===== config.mk =====
export PLATFORM = asap7
export DESIGN_NAME = serial_adder
export DESIGN_NICKNAME = d
export VERILOG_FILES = /design/src/rtl/serial_adder.sv
export SDC_FILE = /design/constraint.sdc
export NUM_CORES = 1
export LEC_CHECK = 0
export ABC_AREA = 1
export ABC_CLOCK_PERIOD_IN_PS = 160
export BUFFER_PORTS_ARGS = -buffer_cell BUFx2_ASAP7_75t_R
export CELL_PAD_IN_SITES_DETAIL_PLACEMENT = 1
export CELL_PAD_IN_SITES_GLOBAL_PLACEMENT = 2
export CORE_ASPECT_RATIO = 0.5
export CORE_UTILIZATION = 25
export CORNER = BC
export DETAILED_ROUTE_END_ITERATION = 8
export GPL_TIMING_DRIVEN = 0
export HOLD_SLACK_MARGIN = 3.0
export PLACE_DENSITY = 0.65
export REMOVE_ABC_BUFFERS = 1
export SLEW_MARGIN = 0
export SYNTH_ARGS = -nofsm -noshare
export SYNTH_HDL_FRONTEND = slang
export SYNTH_SLANG_ARGS = --single-unit

===== constraint.sdc =====
# times in ps, capacitances in fF
create_clock -name clk -period 160 [get_ports clk]
set_clock_uncertainty 20 [all_clocks]
set_input_delay 24 -clock clk [delete_from_list [all_inputs] [get_ports clk]]
set_output_delay 24 -clock clk [all_outputs]
set_load 0.5 [all_outputs]

===== src/rtl/serial_adder.sv =====
// Bit-serial adder: one full-adder cell and a carry flip-flop, LSB first, {Co,S} = A + B + Cin.
// Optional macro SERIAL_ADDER_OVF_EN adds the registered signed-overflow output V.
module serial_adder #(
    parameter int unsigned WIDTH = 8
) (
    input  logic             clk,
    input  logic             rst_n,
    input  logic             start,
    input  logic [WIDTH-1:0] A,
    input  logic [WIDTH-1:0] B,
    input  logic             Cin,
    output logic             busy,
    output logic             done,
    output logic [WIDTH-1:0] S,
    output logic             Co
`ifdef SERIAL_ADDER_OVF_EN
    ,
    output logic             V
`endif
);

    localparam int unsigned CNT_W = (WIDTH > 1) ? $clog2(WIDTH) : 1;

    typedef enum logic [1:0] {
        IDLE  = 2'd0,
        SHIFT = 2'd1,
        DONE  = 2'd2
    } state_t;

    state_t           r_state;
    state_t           w_next;
    logic [WIDTH-1:0] r_a;
    logic [WIDTH-1:0] r_b;
    logic [WIDTH-1:0] r_res;
    logic             r_carry;
    logic [CNT_W-1:0] r_cnt;
    logic             r_busy;
    logic             r_done;
    logic [WIDTH-1:0] r_s;
    logic             r_co;
    logic             w_sum;
    logic             w_cout;
    logic             w_last;

    // Single full-adder cell on the current LSBs plus the stored carry
    assign w_sum  = r_a[0] ^ r_b[0] ^ r_carry;
    assign w_cout = (r_a[0] & r_b[0]) | (r_carry & (r_a[0] ^ r_b[0]));
    assign w_last = (r_cnt == CNT_W'(WIDTH - 1));

    always_ff @(posedge clk or negedge rst_n) begin
        if (!rst_n) begin
            r_state <= IDLE;
        end else begin
            r_state <= w_next;
        end
    end

    always_comb begin
        w_next = r_state;
        case (r_state)
            IDLE:    if (start) w_next = SHIFT;
            SHIFT:   if (w_last) w_next = DONE;
            DONE:    w_next = IDLE;
            default: w_next = IDLE;
        endcase
    end

    // Operand shifters, result shifter, carry and bit counter
    always_ff @(posedge clk or negedge rst_n) begin
        if (!rst_n) begin
            r_a     <= '0;
            r_b     <= '0;
            r_res   <= '0;
            r_carry <= 1'b0;
            r_cnt   <= '0;
        end else begin
            case (r_state)
                IDLE: begin
                    if (start) begin
                        r_a     <= A;
                        r_b     <= B;
                        r_carry <= Cin;
                        r_cnt   <= '0;
                    end
                end
                SHIFT: begin
                    r_a     <= {1'b0, r_a[WIDTH-1:1]};
                    r_b     <= {1'b0, r_b[WIDTH-1:1]};
                    r_res   <= {w_sum, r_res[WIDTH-1:1]};
                    r_carry <= w_cout;
                    r_cnt   <= r_cnt + CNT_W'(1);
                end
                default: ;
            endcase
        end
    end

    // Registered status and result; status tracks the state one cycle behind
    always_ff @(posedge clk or negedge rst_n) begin
        if (!rst_n) begin
            r_busy <= 1'b0;
            r_done <= 1'b0;
            r_s    <= '0;
            r_co   <= 1'b0;
        end else begin
            r_busy <= (r_state == SHIFT);
            r_done <= (r_state == DONE);
            if (r_state == DONE) begin
                r_s  <= r_res;
                r_co <= r_carry;
            end
        end
    end

    assign busy = r_busy;
    assign done = r_done;
    assign S    = r_s;
    assign Co   = r_co;

`ifdef SERIAL_ADDER_OVF_EN
    logic r_cmsb;
    logic r_v;

    // Capture the carry into the MSB so overflow can be formed at DONE
    always_ff @(posedge clk or negedge rst_n) begin
        if (!rst_n) begin
            r_cmsb <= 1'b0;
            r_v    <= 1'b0;
        end else begin
            if (r_state == SHIFT && w_last) r_cmsb <= r_carry;
            if (r_state == DONE) r_v <= r_cmsb ^ r_carry;
        end
    end

    assign V = r_v;
`endif

endmodule


# ---- Yosys cells after proc, flatten, opt, wreduce, memory -nomap -nowiden
# Index checks and enable logic that the tools add are counted.
# Widths: inputs -> output; s select.
dict set report totals {
  word_cells 36
  ff_bits 41
  out_inout_bits 11
}
dict set report classes {
  add_sub_neg 1
  n_eq_ne 5
  mux 11
  n_bitwise 5
  reduce_logical 4
}
# operator n
set ops {}
lappend ops {{$pmux 8 s2} 2}
lappend ops {{$mux 8} 2}
lappend ops {{$pmux 3 s2} 1}
lappend ops {{$mux 2} 2}
lappend ops {{$ne 2x2->1 const B} 2}
lappend ops {{$pmux 2 s2} 1}
lappend ops {{$reduce_and 2->1} 2}
lappend ops {{$add 3x1->3 const B} 1}
lappend ops {{$eq 3x3->1 const B} 1}
lappend ops {{$mux 3} 1}
lappend ops {{$and 1x1->1} 2}
lappend ops {{$eq 2x1->1 const B} 1}
lappend ops {{$eq 2x2->1 const B} 1}
lappend ops {{$logic_not 2->1} 1}
lappend ops {{$pmux 1 s2} 1}
lappend ops {{$reduce_bool 2->1} 1}
lappend ops {{$xor 1x1->1} 2}
lappend ops {{$mux 1} 1}
lappend ops {{$or 1x1->1} 1}

# ---- Logic depth before layout (Yosys ltp)
# Gate-level depths: netlist of run 1.
dict set report logic_depth {
  depth_word 4
  mapped_depth 6
  mapped_depth_nobuf 5
}

# ---- Worst setup path before layout of run 1
# No wires, ideal clock.
dict set report synth_timing {
  path_kind {flip-flop to flip-flop}
  start {register r_state[1]}
  end {register r_a[4]}
  required_ps 125.2
  path_stages_with_launch 7
  path_buffers 2
  setup_slack_ps -10.9
  t_arrival_ps 136.1
  path_cell_list {DFFASRHQNx1 > BUFx12f > INVx8 > AOI21x1 > BUFx6f > OR2x2 > NAND2x2}
}
dict set report synth_between {
  elab_chain_len 3
  word_cells_on_any_way 6
  classes_between {eq/ne: 2; mux: 1; reduce/logical: 3}
}
# item line
set synth_lines {}
lappend synth_lines {{start: declaration} 30} ;# state_t r_state;
lappend synth_lines {{start signal: assignment} 54} ;# r_state <= w_next;
lappend synth_lines {{$eq 2x1->1 / $logic_not 2->1 (equally long branches)} 77} ;# case (r_state)
lappend synth_lines {{$reduce_bool 2->1 (no line) / $ne 2x2->1 (equally long branches)} --}
lappend synth_lines {{$reduce_and 2->1 (no line)} --}
lappend synth_lines {{end signal: assignment} 87} ;# r_a <= {1'b0, r_a[WIDTH-1:1]};
lappend synth_lines {{end: declaration} 32} ;# logic [WIDTH-1:0] r_a;
# Parallel ways exist; a longest one is shown, timed or not.
# A chain may end at the register's enable or synchronous reset.

# ---- Final worst setup path of run 1
# Ends and elaborated chain as after synthesis.

==> results of run 1 <==
==> worst paths after layout <==
| path | startpoint | to | slack [ps] |
|---|---|---|---|
| max | r_state[1]$_DFFE_PN0P_ | r_a[4]$_DFFE_PN0P_ | -11 |
| min | A[7] | r_a[7]$_DFFE_PN0P_ | 5 |
| max reg2reg | r_state[1]$_DFFE_PN0P_ | r_a[4]$_DFFE_PN0P_ | -11 |
| min reg2reg | r_res[4]$_DFFE_PN0P_ | r_res[3]$_DFFE_PN0P_ | 21 |
| max in group asynchronous | rst_n | r_a[1]$_DFFE_PN0P_ | 50 |
| min in group asynchronous | rst_n | busy$_DFF_PN0_ | 9 |
==> layout make-up <==
cell class,count,area [um2],area share
Timing Repair inverter,1,0.08748,0.001904
Clock buffer,8,1.050,0.02285
Timing Repair Buffer,103,9.142,0.1990
Multi-Input combinational cell,130,14.80,0.3221
Sequential cell,41,15.54,0.3383
Inverter,36,1.837,0.03999
Tap cell,58,1.691,0.03681
Tie cell,41,1.793,0.03904
==> registers in the layout, indices dropped and copies added (netlist names) <==
signal   count
r_res        8
Co           1
r_a          8
r_b          8
r_state      2
done         1
busy         1
r_cnt        3
r_carry      1
S            8
==> power groups by stage <==
stage                     combinational (mW)  sequential (mW)  clock, mW
after floorplan                        0.750            0.789          0
after global placement                 0.890            0.810          0
after detailed placement               0.895            0.814          0
after CTS                               1.16            0.734      0.306
after global routing                    1.25            0.749      0.313
final                                   1.19            0.741      0.300
==> what timing repair did <==
action / 4_1_cts / 5_1_grt
pin swaps: 12 / 4
setup buffers: 25 / 3
hold buffers: 42 / 0
gates resized for setup: 17 / 9
hold endpoints to repair: 61 / 0
setup endpoints to repair: 41 / 39
gates cloned: 2 / 1
==> metal layers <==
| metal | GRT usage | wire [um] | up-vias |
|---|---|---|---|
| M1 | - | - | 925 |
| M2 | 0.1022 | 285 | 1358 |
| M3 | 0.1030 | 354 | 80 |
| M4 | 0.01220 | 33 | 27 |
| M5 | 0.01561 | 25 | 0 |
| M6 | 0 | 0 | 0 |
| M7 | 0 | 0 | - |
==> worst max-delay path, cell delays in order (launching register included) <==
cell and delay, ps:
DFFASRHQNx1 44, BUFx6f 18, INVx8 6, AOI21x1 13, BUFx12 25, OR2x2 19, NAND2x2 8
==> cells in the final DEF (no fill, tap or decap), drive strengths merged <==
cell / synthesis / routed
DFFASRHQN: 41 / 41
OR2: 12 / 12
NOR2: 5 / 5
TIEHI: 1 / 41
AND2: 1 / 1
AO21: 9 / 9
NOR3: 15 / 15
XNOR2: 1 / 1
BUF: 13 / 111
NAND2: 33 / 33
FA: 1 / 1
OAI22: 3 / 3
OAI21: 25 / 25
INV: 36 / 37
OA21: 9 / 9
AOI21: 16 / 16
==> cell families (layout without fill, tap and decap cells) <==
group           Yosys count  in the layout  share of synthesized area
simple gates             66             66                     0.2109
xor+xnor                  1              1                   0.004803
flops                    41             41                     0.4655
buf+inv                  49            148                     0.1039
other cells               1             41                   0.001310
fa+ha+maj                 1              1                   0.006114
compound gates           62             62                     0.2074
==> results.ini, run 1 <==
[status]
outcome=finished with violations
failed_checks=negative setup slack

[power_and_ir_drop]
total_power_mw=2.232
clkPwrFrac=0.134
p_seq_frac=0.332
switching_share=0.3942
combPwrFrac=0.534
ir_drop_mv=9.595
power.internal_mw=1.352
p_leak_nw=24.28
p_sw_uw=879.8
p_per_area_mw_per_mm2=48580

[worst_hold_path]
min_path_cells=6
hold_class=in2reg

[clock_network]
cts_inserted_buffers=5
cts.sinks=41
cts.clk_slew.worst_paths_ps=18
cts_tree=built
clock_latency_ps=43
htree_levels=2
clockBufferDepth=2
root_buffer=BUFx4

[die]
initial_core_util=0.2615
ios=31
die_x_um=18.34
dieArea_um2=186.6
die_h_um=10.17
core_area_um2=127.7
std_cell_rows=29

[synthesis]
synth.cells.most_frequent=DFFASRHQNx1, INVx1, NAND2x1
synth_area_leaders=DFFASRHQNx1, OAI21x1, NAND2x1
synth-seq-cells=41
avgSynthCellArea_um2=0.1511
synthCells=221
ys_types=25
ys_seq_area_frac=0.4655
synth_most_common_cell=DFFASRHQNx1
yosys.area.top_type_share=0.4655
ys.warnings.count=1
netlist_area_um2=33.39
async_flop_share=1.000
synth_top_area_cell=DFFASRHQNx1
ys.flop_type=DFFASRHQNx1

[critical_path]
arrival_ps=181
crit_required_ps=170
endpoint_kind=flop
cp-start-kind=flop
rr_worst_depth=6
cp_max_fo=9
critPathKind=reg2reg

[sta]
period_needed_ps=171.4
fmax_ghz=5.834
setup_viol=38
fin_crit_sh=1.071
hold_ws_ps=5.318
worst_pin_slew_ps=92.10
worst_slack_ps=-11.40
hold_viol=0
rsz0062_at_grt=yes
tns_ps=-229.6
drv_slew=0
slew-limit-headroom=0.7122

[global_route]
gr-total-overflow=0
grt_first_pass_wirelength_mm=1.143
grt_max_degree=26
track_usage=0.04811
grt_pass1_vias=2422

[placement]
port_buffers=30
pre_cts_ws_ps=-185.8
dp.cells=337
dp_hpwl_um=385.9
place_congestion=0.4978
dpl_cell_area_um2=37.57

[final_layout]
antenna_cells=0
nNetsFinal=380
final_util=0.3598
synthToLayoutAreaGrowth_pct=37.60
stdcell_count=418
fillCellCount=748
final_area_um2=45.94
layout-drive-gt1-share=0.4139

[routing]
drc=0
drt-total-wl_um=698
num_vias=2390
antenna_left=0
first_pass_iters=4
first_iter_violations=47
wl_per_cell_um=1.670
viasPerCell=5.718

[run]
maxCapViolCount=0

No activity file was read; power rests on OpenSTA's default activity.
==> inputs of run 2 (changes only) <==
ABC_CLOCK_PERIOD_IN_PS = 199   (was 160)
PLACE_DENSITY = 0.63   (was 0.65)
clock period = 199 ps   (was 160 ps; I/O delays follow)
==> run 2 against run 1 <==
Net effect:
- the run ends with negative hold slack unresolved
- final cell count decreased by 4.8%
- routed wire length decreased by 8.5%
- clock power is 33% lower
- critical path type unchanged
- critical endpoint is now r_a[7]$_DFFE_PN0P_
- largest power group unchanged
==> results.ini, run 2 (synthesis results as in run 1) <==
[die]
core_area_um2=127.7  ; unchanged
std_cell_rows=29  ; unchanged
dieArea_um2=186.6  ; unchanged
die_x_um=18.34  ; unchanged
initial_core_util=0.2615  ; unchanged
die_h_um=10.17  ; unchanged
ios=31  ; unchanged

[sta]
slew-limit-headroom=0.5485  ; -0.1637
rsz0062_at_grt=no
fin_crit_sh=0.9697  ; -0.1016
hold_viol=2  ; +2
period_needed_ps=193.0  ; +21.56 ps
worst_pin_slew_ps=144.5  ; +52.38 ps
setup_viol=0  ; -100%
drv_slew=0  ; unchanged
worst_slack_ps=6.038  ; +17.44 ps
hold_ws_ps=-0.09174  ; -5.410 ps
fmax_ghz=5.182  ; -11%

[critical_path]
endpoint_kind=flop
slowest_delay_ps=48  ; +3 ps
r2r_slack_ps=6  ; +17 ps
crit_family=buffers and inverters
cp_max_fo=16  ; +7
path_buf_inv=3  ; unchanged
cpMaxStageDelayCell=DFFASRHQNx1
cp_common_cell=BUFx3
arrival_ps=215  ; +34 ps
crit_required_ps=221  ; +51 ps
path_cells=BUFx3, BUFx3, AND2x2, NAND2x1, OAI22x1, BUFx2
crit_cells=6  ; unchanged
rr_worst_depth=6  ; unchanged
critPathKind=reg2reg
cp-start-kind=flop

[global_route]
grt.busiest_layer=M2
grt_pass1_vias=2320  ; -4.2%
track_usage=0.04544  ; -0.002666
grt_first_pass_wirelength_mm=1.073  ; -6.1%
globalRoutem4Util=0.01220  ; unchanged
grt_use_m2=0.09821  ; -0.003985
groute.layer.m3.usage=0.09370  ; -0.009336
grt_max_degree=42  ; +62%
gr-total-overflow=0  ; unchanged

[power_and_ir_drop]
power.internal_uw=951.5  ; -30%
ir_drop_mv=7.217  ; -25%
p_sw_uw=665.9  ; -24%
total_power_mw=1.617  ; -28%
clkPwrFrac=0.125  ; -0.009
p_leak_nw=20.23  ; -17%
combPwrFrac=0.513  ; -0.021
switching_share=0.4117  ; +0.01745
p_per_area_mw_per_mm2=37820  ; -22%
p_seq_frac=0.362  ; +0.030

[clock_network]
htree_levels=2  ; unchanged
root_buffer=BUFx4
cts.sinks=41  ; unchanged
clock_latency_ps=43  ; about the same
cts.clk_slew.worst_paths_ps=19  ; about the same
cts_tree=built
cts_inserted_buffers=5  ; unchanged
clockBufferDepth=2  ; unchanged

[routing]
drt-total-wl_um=639  ; -8.5%
num_vias=2259  ; -5.5%
viasPerCell=5.676  ; -0.73%
first_iter_violations=28  ; -40%
drc=0  ; unchanged
wl_per_cell_um=1.606  ; -3.9%
first_pass_iters=3  ; -1
antenna_left=0  ; unchanged

[placement]
pre_cts_ws_ps=-161.9  ; +23.92 ps
dp_hpwl_um=381.9  ; -1.0%
place_congestion=0.4927  ; -1.0%
dp.cells=337  ; unchanged
port_buffers=30  ; unchanged
dpl_cell_area_um2=37.54  ; about the same

[final_layout]
antenna_cells=0  ; unchanged
synthToLayoutAreaGrowth_pct=28.08
final_area_um2=42.76  ; -6.9%
nNetsFinal=360  ; -5.3%
stdcell_count=398  ; -4.8%
final_cell_mix=BUFx2, DFFASRHQNx1, TIEHIx1
layout-drive-gt1-share=0.3588  ; -0.05507
final_common_cell=BUFx2

[run]
maxCapViolCount=0  ; unchanged

[status]
failed_checks=negative hold slack
outcome=finished with violations

[worst_hold_path]
hold_class=in2async

## run 2: routing by layer
metal	up-vias	wire, um
M1	885	-
M2	1285	270
M3	62	312
M4	27	28
M5	0	27
M6	0	0
M7	-	0
## run 2: power groups by stage
| stage | Clock, mW | Sequential (mW) | Combinational, mW |
|---|---|---|---|
| after CTS | 0.207 | 0.587 | 0.813 |
| final | 0.202 | 0.585 | 0.830 |
| after global routing | 0.216 | 0.594 | 0.876 |
| after detailed placement | 0 | 0.653 | 0.719 |
| after floorplan | 0 | 0.635 | 0.603 |
| after global placement | 0 | 0.652 | 0.716 |
## run 2: through the flow
stage / utilization / setup TNS, ps / hold WS, ps
after floorplan: - / -3747 / -7.054
after global placement: 0.2922 / -5320 / 21.52
after detailed placement: 0.2940 / -4747 / 21.89
after CTS: 0.3324 / 0 / 5.221
after global routing: 0.3349 / 0 / 5.251
final: 0.3349 / 0 / -0.09174
## run 2: final cells by class
class                   instances  area [um2]
multi-input cells             130       14.39
fillers                       729       84.93
clock inverters                 2      0.1604
clock buffers                   6      0.6853
inverters                      36       1.764
repair buffers                 84       6.736
well taps                      58       1.691
tie cells                      41       1.793
flip-flops and latches         41       15.54
## run 2: worst paths after layout
path                                              from              endpoint
worst min-delay path                             rst_n    r_b[4]$_DFFE_PN0P_
worst max register to register  r_state[0]$_DFFE_PN0P_    r_a[7]$_DFFE_PN0P_
min in group clk                                 start  r_cnt[2]$_DFFE_PN0P_
max in group asynchronous                        rst_n      S[5]$_DFFE_PN0P_
worst min register to register    r_res[3]$_DFFE_PN0P_  r_res[2]$_DFFE_PN0P_
worst max-delay path            r_state[0]$_DFFE_PN0P_    r_a[7]$_DFFE_PN0P_
## run 2: worst reg2reg max path, stage by stage (launching register included)
cell         delay, ps
DFFASRHQNx1         48
BUFx3               21
BUFx3               32
AND2x2              27
NAND2x1             16
OAI22x1             13
BUFx2               16
## run 2: what timing repair did
item	4_1_cts	5_1_grt
setup buffers	8	3
hold endpoints to repair	61	0
endpoints found under the setup margin	41	2
gates cloned	0	0
resized for setup	1	0
hold buffers	42	0
pin swaps	1	1
==> inputs of run 3 (changes only) <==
REMOVE_ABC_BUFFERS = default   (was 1)
==> run 3 against run 2 <==
Net effect:
- die area stayed put
- the flow now finishes without violations
- core utilization is 0.11 points higher
- global-route usage hardly changed
- via count is 1.9% lower
- critical path type unchanged
- non-clock buffer count is 1 higher
- sequential share of layout area is 0.12 points lower
- count of clock-buffer cells in the layout is 1 higher
- critical path depth is 1 higher
- sequential power hardly changed
- routed wire length is 0.94% lower
==> results.ini, run 3 (synthesis results as in run 1) <==
[critical_path]
endpoint_kind=flop
crit_cells=7  ; +1
rr_worst_depth=7  ; +1
arrival_ps=204  ; -11 ps
cp-start-kind=flop
path_cells=BUFx12f, INVx8, AOI21x1, BUFx6f, OAI21x1, NAND2x1, BUFx2
path_buf_inv=4  ; +1
slowest_delay_ps=49  ; +2 ps
crit_family=buffers and inverters
crit_required_ps=209  ; -12 ps
cp_max_fo=10  ; -6
cpMaxStageDelayCell=DFFASRHQNx1
critPathKind=reg2reg

[sta]
hold_viol=0  ; -2
tns_ps=0  ; unchanged
slew-limit-headroom=0.5627  ; +0.01422
worst_slack_ps=5.341  ; -0.6974 ps
rsz0062_at_grt=no
setup_viol=0  ; unchanged
period_needed_ps=193.7  ; +0.6974 ps
worst_pin_slew_ps=139.9  ; -4.550 ps
fin_crit_sh=0.9732  ; +0.003505
fmax_ghz=5.164  ; -0.36%
drv_slew=0  ; unchanged

[power_and_ir_drop]
combPwrFrac=0.519  ; +0.006
power.internal_uw=967.9  ; +1.7%
p_sw_uw=662.5  ; -0.51%
p_seq_frac=0.360  ; -0.002
p_per_area_mw_per_mm2=38000  ; +0.46%
clkPwrFrac=0.121  ; -0.004
p_leak_nw=20.40  ; +0.80%
switching_share=0.4063  ; -0.005368
ir_drop_mv=7.329  ; +1.5%

[die]
ios=31  ; unchanged
dieArea_um2=186.6  ; unchanged
die_h_um=10.17  ; unchanged
std_cell_rows=29  ; unchanged
core_area_um2=127.7  ; unchanged
initial_core_util=0.2615  ; unchanged
die_x_um=18.34  ; unchanged

[routing]
num_vias=2216  ; -1.9%
drt-total-wl_um=633  ; -0.94%
first_pass_iters=2  ; -1
drc=0  ; unchanged
viasPerCell=5.554  ; -2.1%
antenna_left=0  ; unchanged
wl_per_cell_um=1.586  ; -1.2%
first_iter_violations=28  ; unchanged

[final_layout]
layout-drive-gt1-share=0.3578  ; -0.001052
final_cell_mix=BUFx2, DFFASRHQNx1, TIEHIx1
stdcell_count=399  ; +0.25%
nNetsFinal=361  ; +0.28%
synthToLayoutAreaGrowth_pct=28.52
final_common_cell=BUFx2
antenna_cells=0  ; unchanged
fillCellCount=740  ; +1.5%

[clock_network]
cts_tree=built
clockBufferDepth=2  ; unchanged
cts.sinks=41  ; unchanged
cts_setup_buffers=0  ; -8
clock_latency_ps=42  ; about the same
cts.clk_slew.worst_paths_ps=18  ; about the same
root_buffer=BUFx4
cts_inserted_buffers=5  ; unchanged
htree_levels=2  ; unchanged

[global_route]
grt_max_degree=42  ; unchanged
gr-total-overflow=0  ; unchanged
track_usage=0.04592  ; +0.0004793
grt_use_m2=0.09410  ; -0.004114
grt_pass1_vias=2439  ; +5.1%
grt_first_pass_wirelength_mm=1.092  ; +1.8%
groute.layer.m3.usage=0.09761  ; +0.003904
globalRoutem4Util=0.01696  ; +0.004757
grt.busiest_layer=M3

[placement]
port_buffers=30  ; unchanged
dp.cells=349  ; +3.6%
place_congestion=0.5031  ; +2.1%
pre_cts_ws_ps=19.71  ; +181.6 ps
dp_hpwl_um=439.4  ; +15%

[status]
outcome=finished, final reports clean

[run]
maxCapViolCount=0  ; unchanged

[worst_hold_path]
hold_class=in2async

## run 3: changes by cell type in the layout (fill, tap and decap cells not counted), sizes merged
| cell | delta |
|---|---|
| BUF | +2 |
| INV | -1 |
## run 3: through the flow
stage	power [mW]	hold WS (ps)	area, um2	utilization
final	1.630	2.036	42.91	0.3360
after global routing	1.704	4.812	42.91	0.3360
after CTS	1.650	3.372	42.91	0.3360
after detailed placement	1.417	22.19	39.02	0.3055
after global placement	1.406	21.69	39.02	0.3055
after floorplan	1.285	-7.054	35.14	-
## run 3: repair_timing
item / CTS / global route
hold endpoints to repair: 61 / 0
hold buffers: 42 / 0
gates resized for setup: 0 / 0
## run 3: power groups by stage
stage	combinational, mW	clock, mW	sequential [mW]
3_3_place_gp	0.811	0	0.596
5_1_grt	0.898	0.210	0.596
3_5_place_dp	0.819	0	0.598
4_1_cts	0.859	0.202	0.589
6_report	0.847	0.197	0.587
2_1_floorplan	0.698	0	0.587
## run 3: area by class of cell
type	instances	area, um2	area share
Sequential cell	41	15.54	0.3622
Tie cell	41	1.793	0.04179
Buffer	13	1.706	0.03976
Timing Repair Buffer	72	5.249	0.1223
Tap cell	58	1.691	0.03942
Clock inverter	1	0.07290	0.001699
Multi-Input combinational cell	130	14.33	0.3340
Inverter	36	1.764	0.04111
Clock buffer	7	0.7582	0.01767
## run 3: final timing paths
check	from	endpoint	slack, ps
max in group asynchronous	rst_n	done$_DFF_PN0_	128
max	r_state[1]$_DFFE_PN0P_	r_a[0]$_DFFE_PN0P_	5
min in group clk	A[5]	r_a[5]$_DFFE_PN0P_	4
max reg2reg	r_state[1]$_DFFE_PN0P_	r_a[0]$_DFFE_PN0P_	5
min	rst_n	r_b[7]$_DFFE_PN0P_	2
min reg2reg	r_res[3]$_DFFE_PN0P_	r_res[2]$_DFFE_PN0P_	21
## run 3: per-layer routing
metal,share of wire,routed length [um]
M7,0,0
M6,0,0
M5,0.033,21
M4,0.044,28
M3,0.50,317
M2,0.42,265
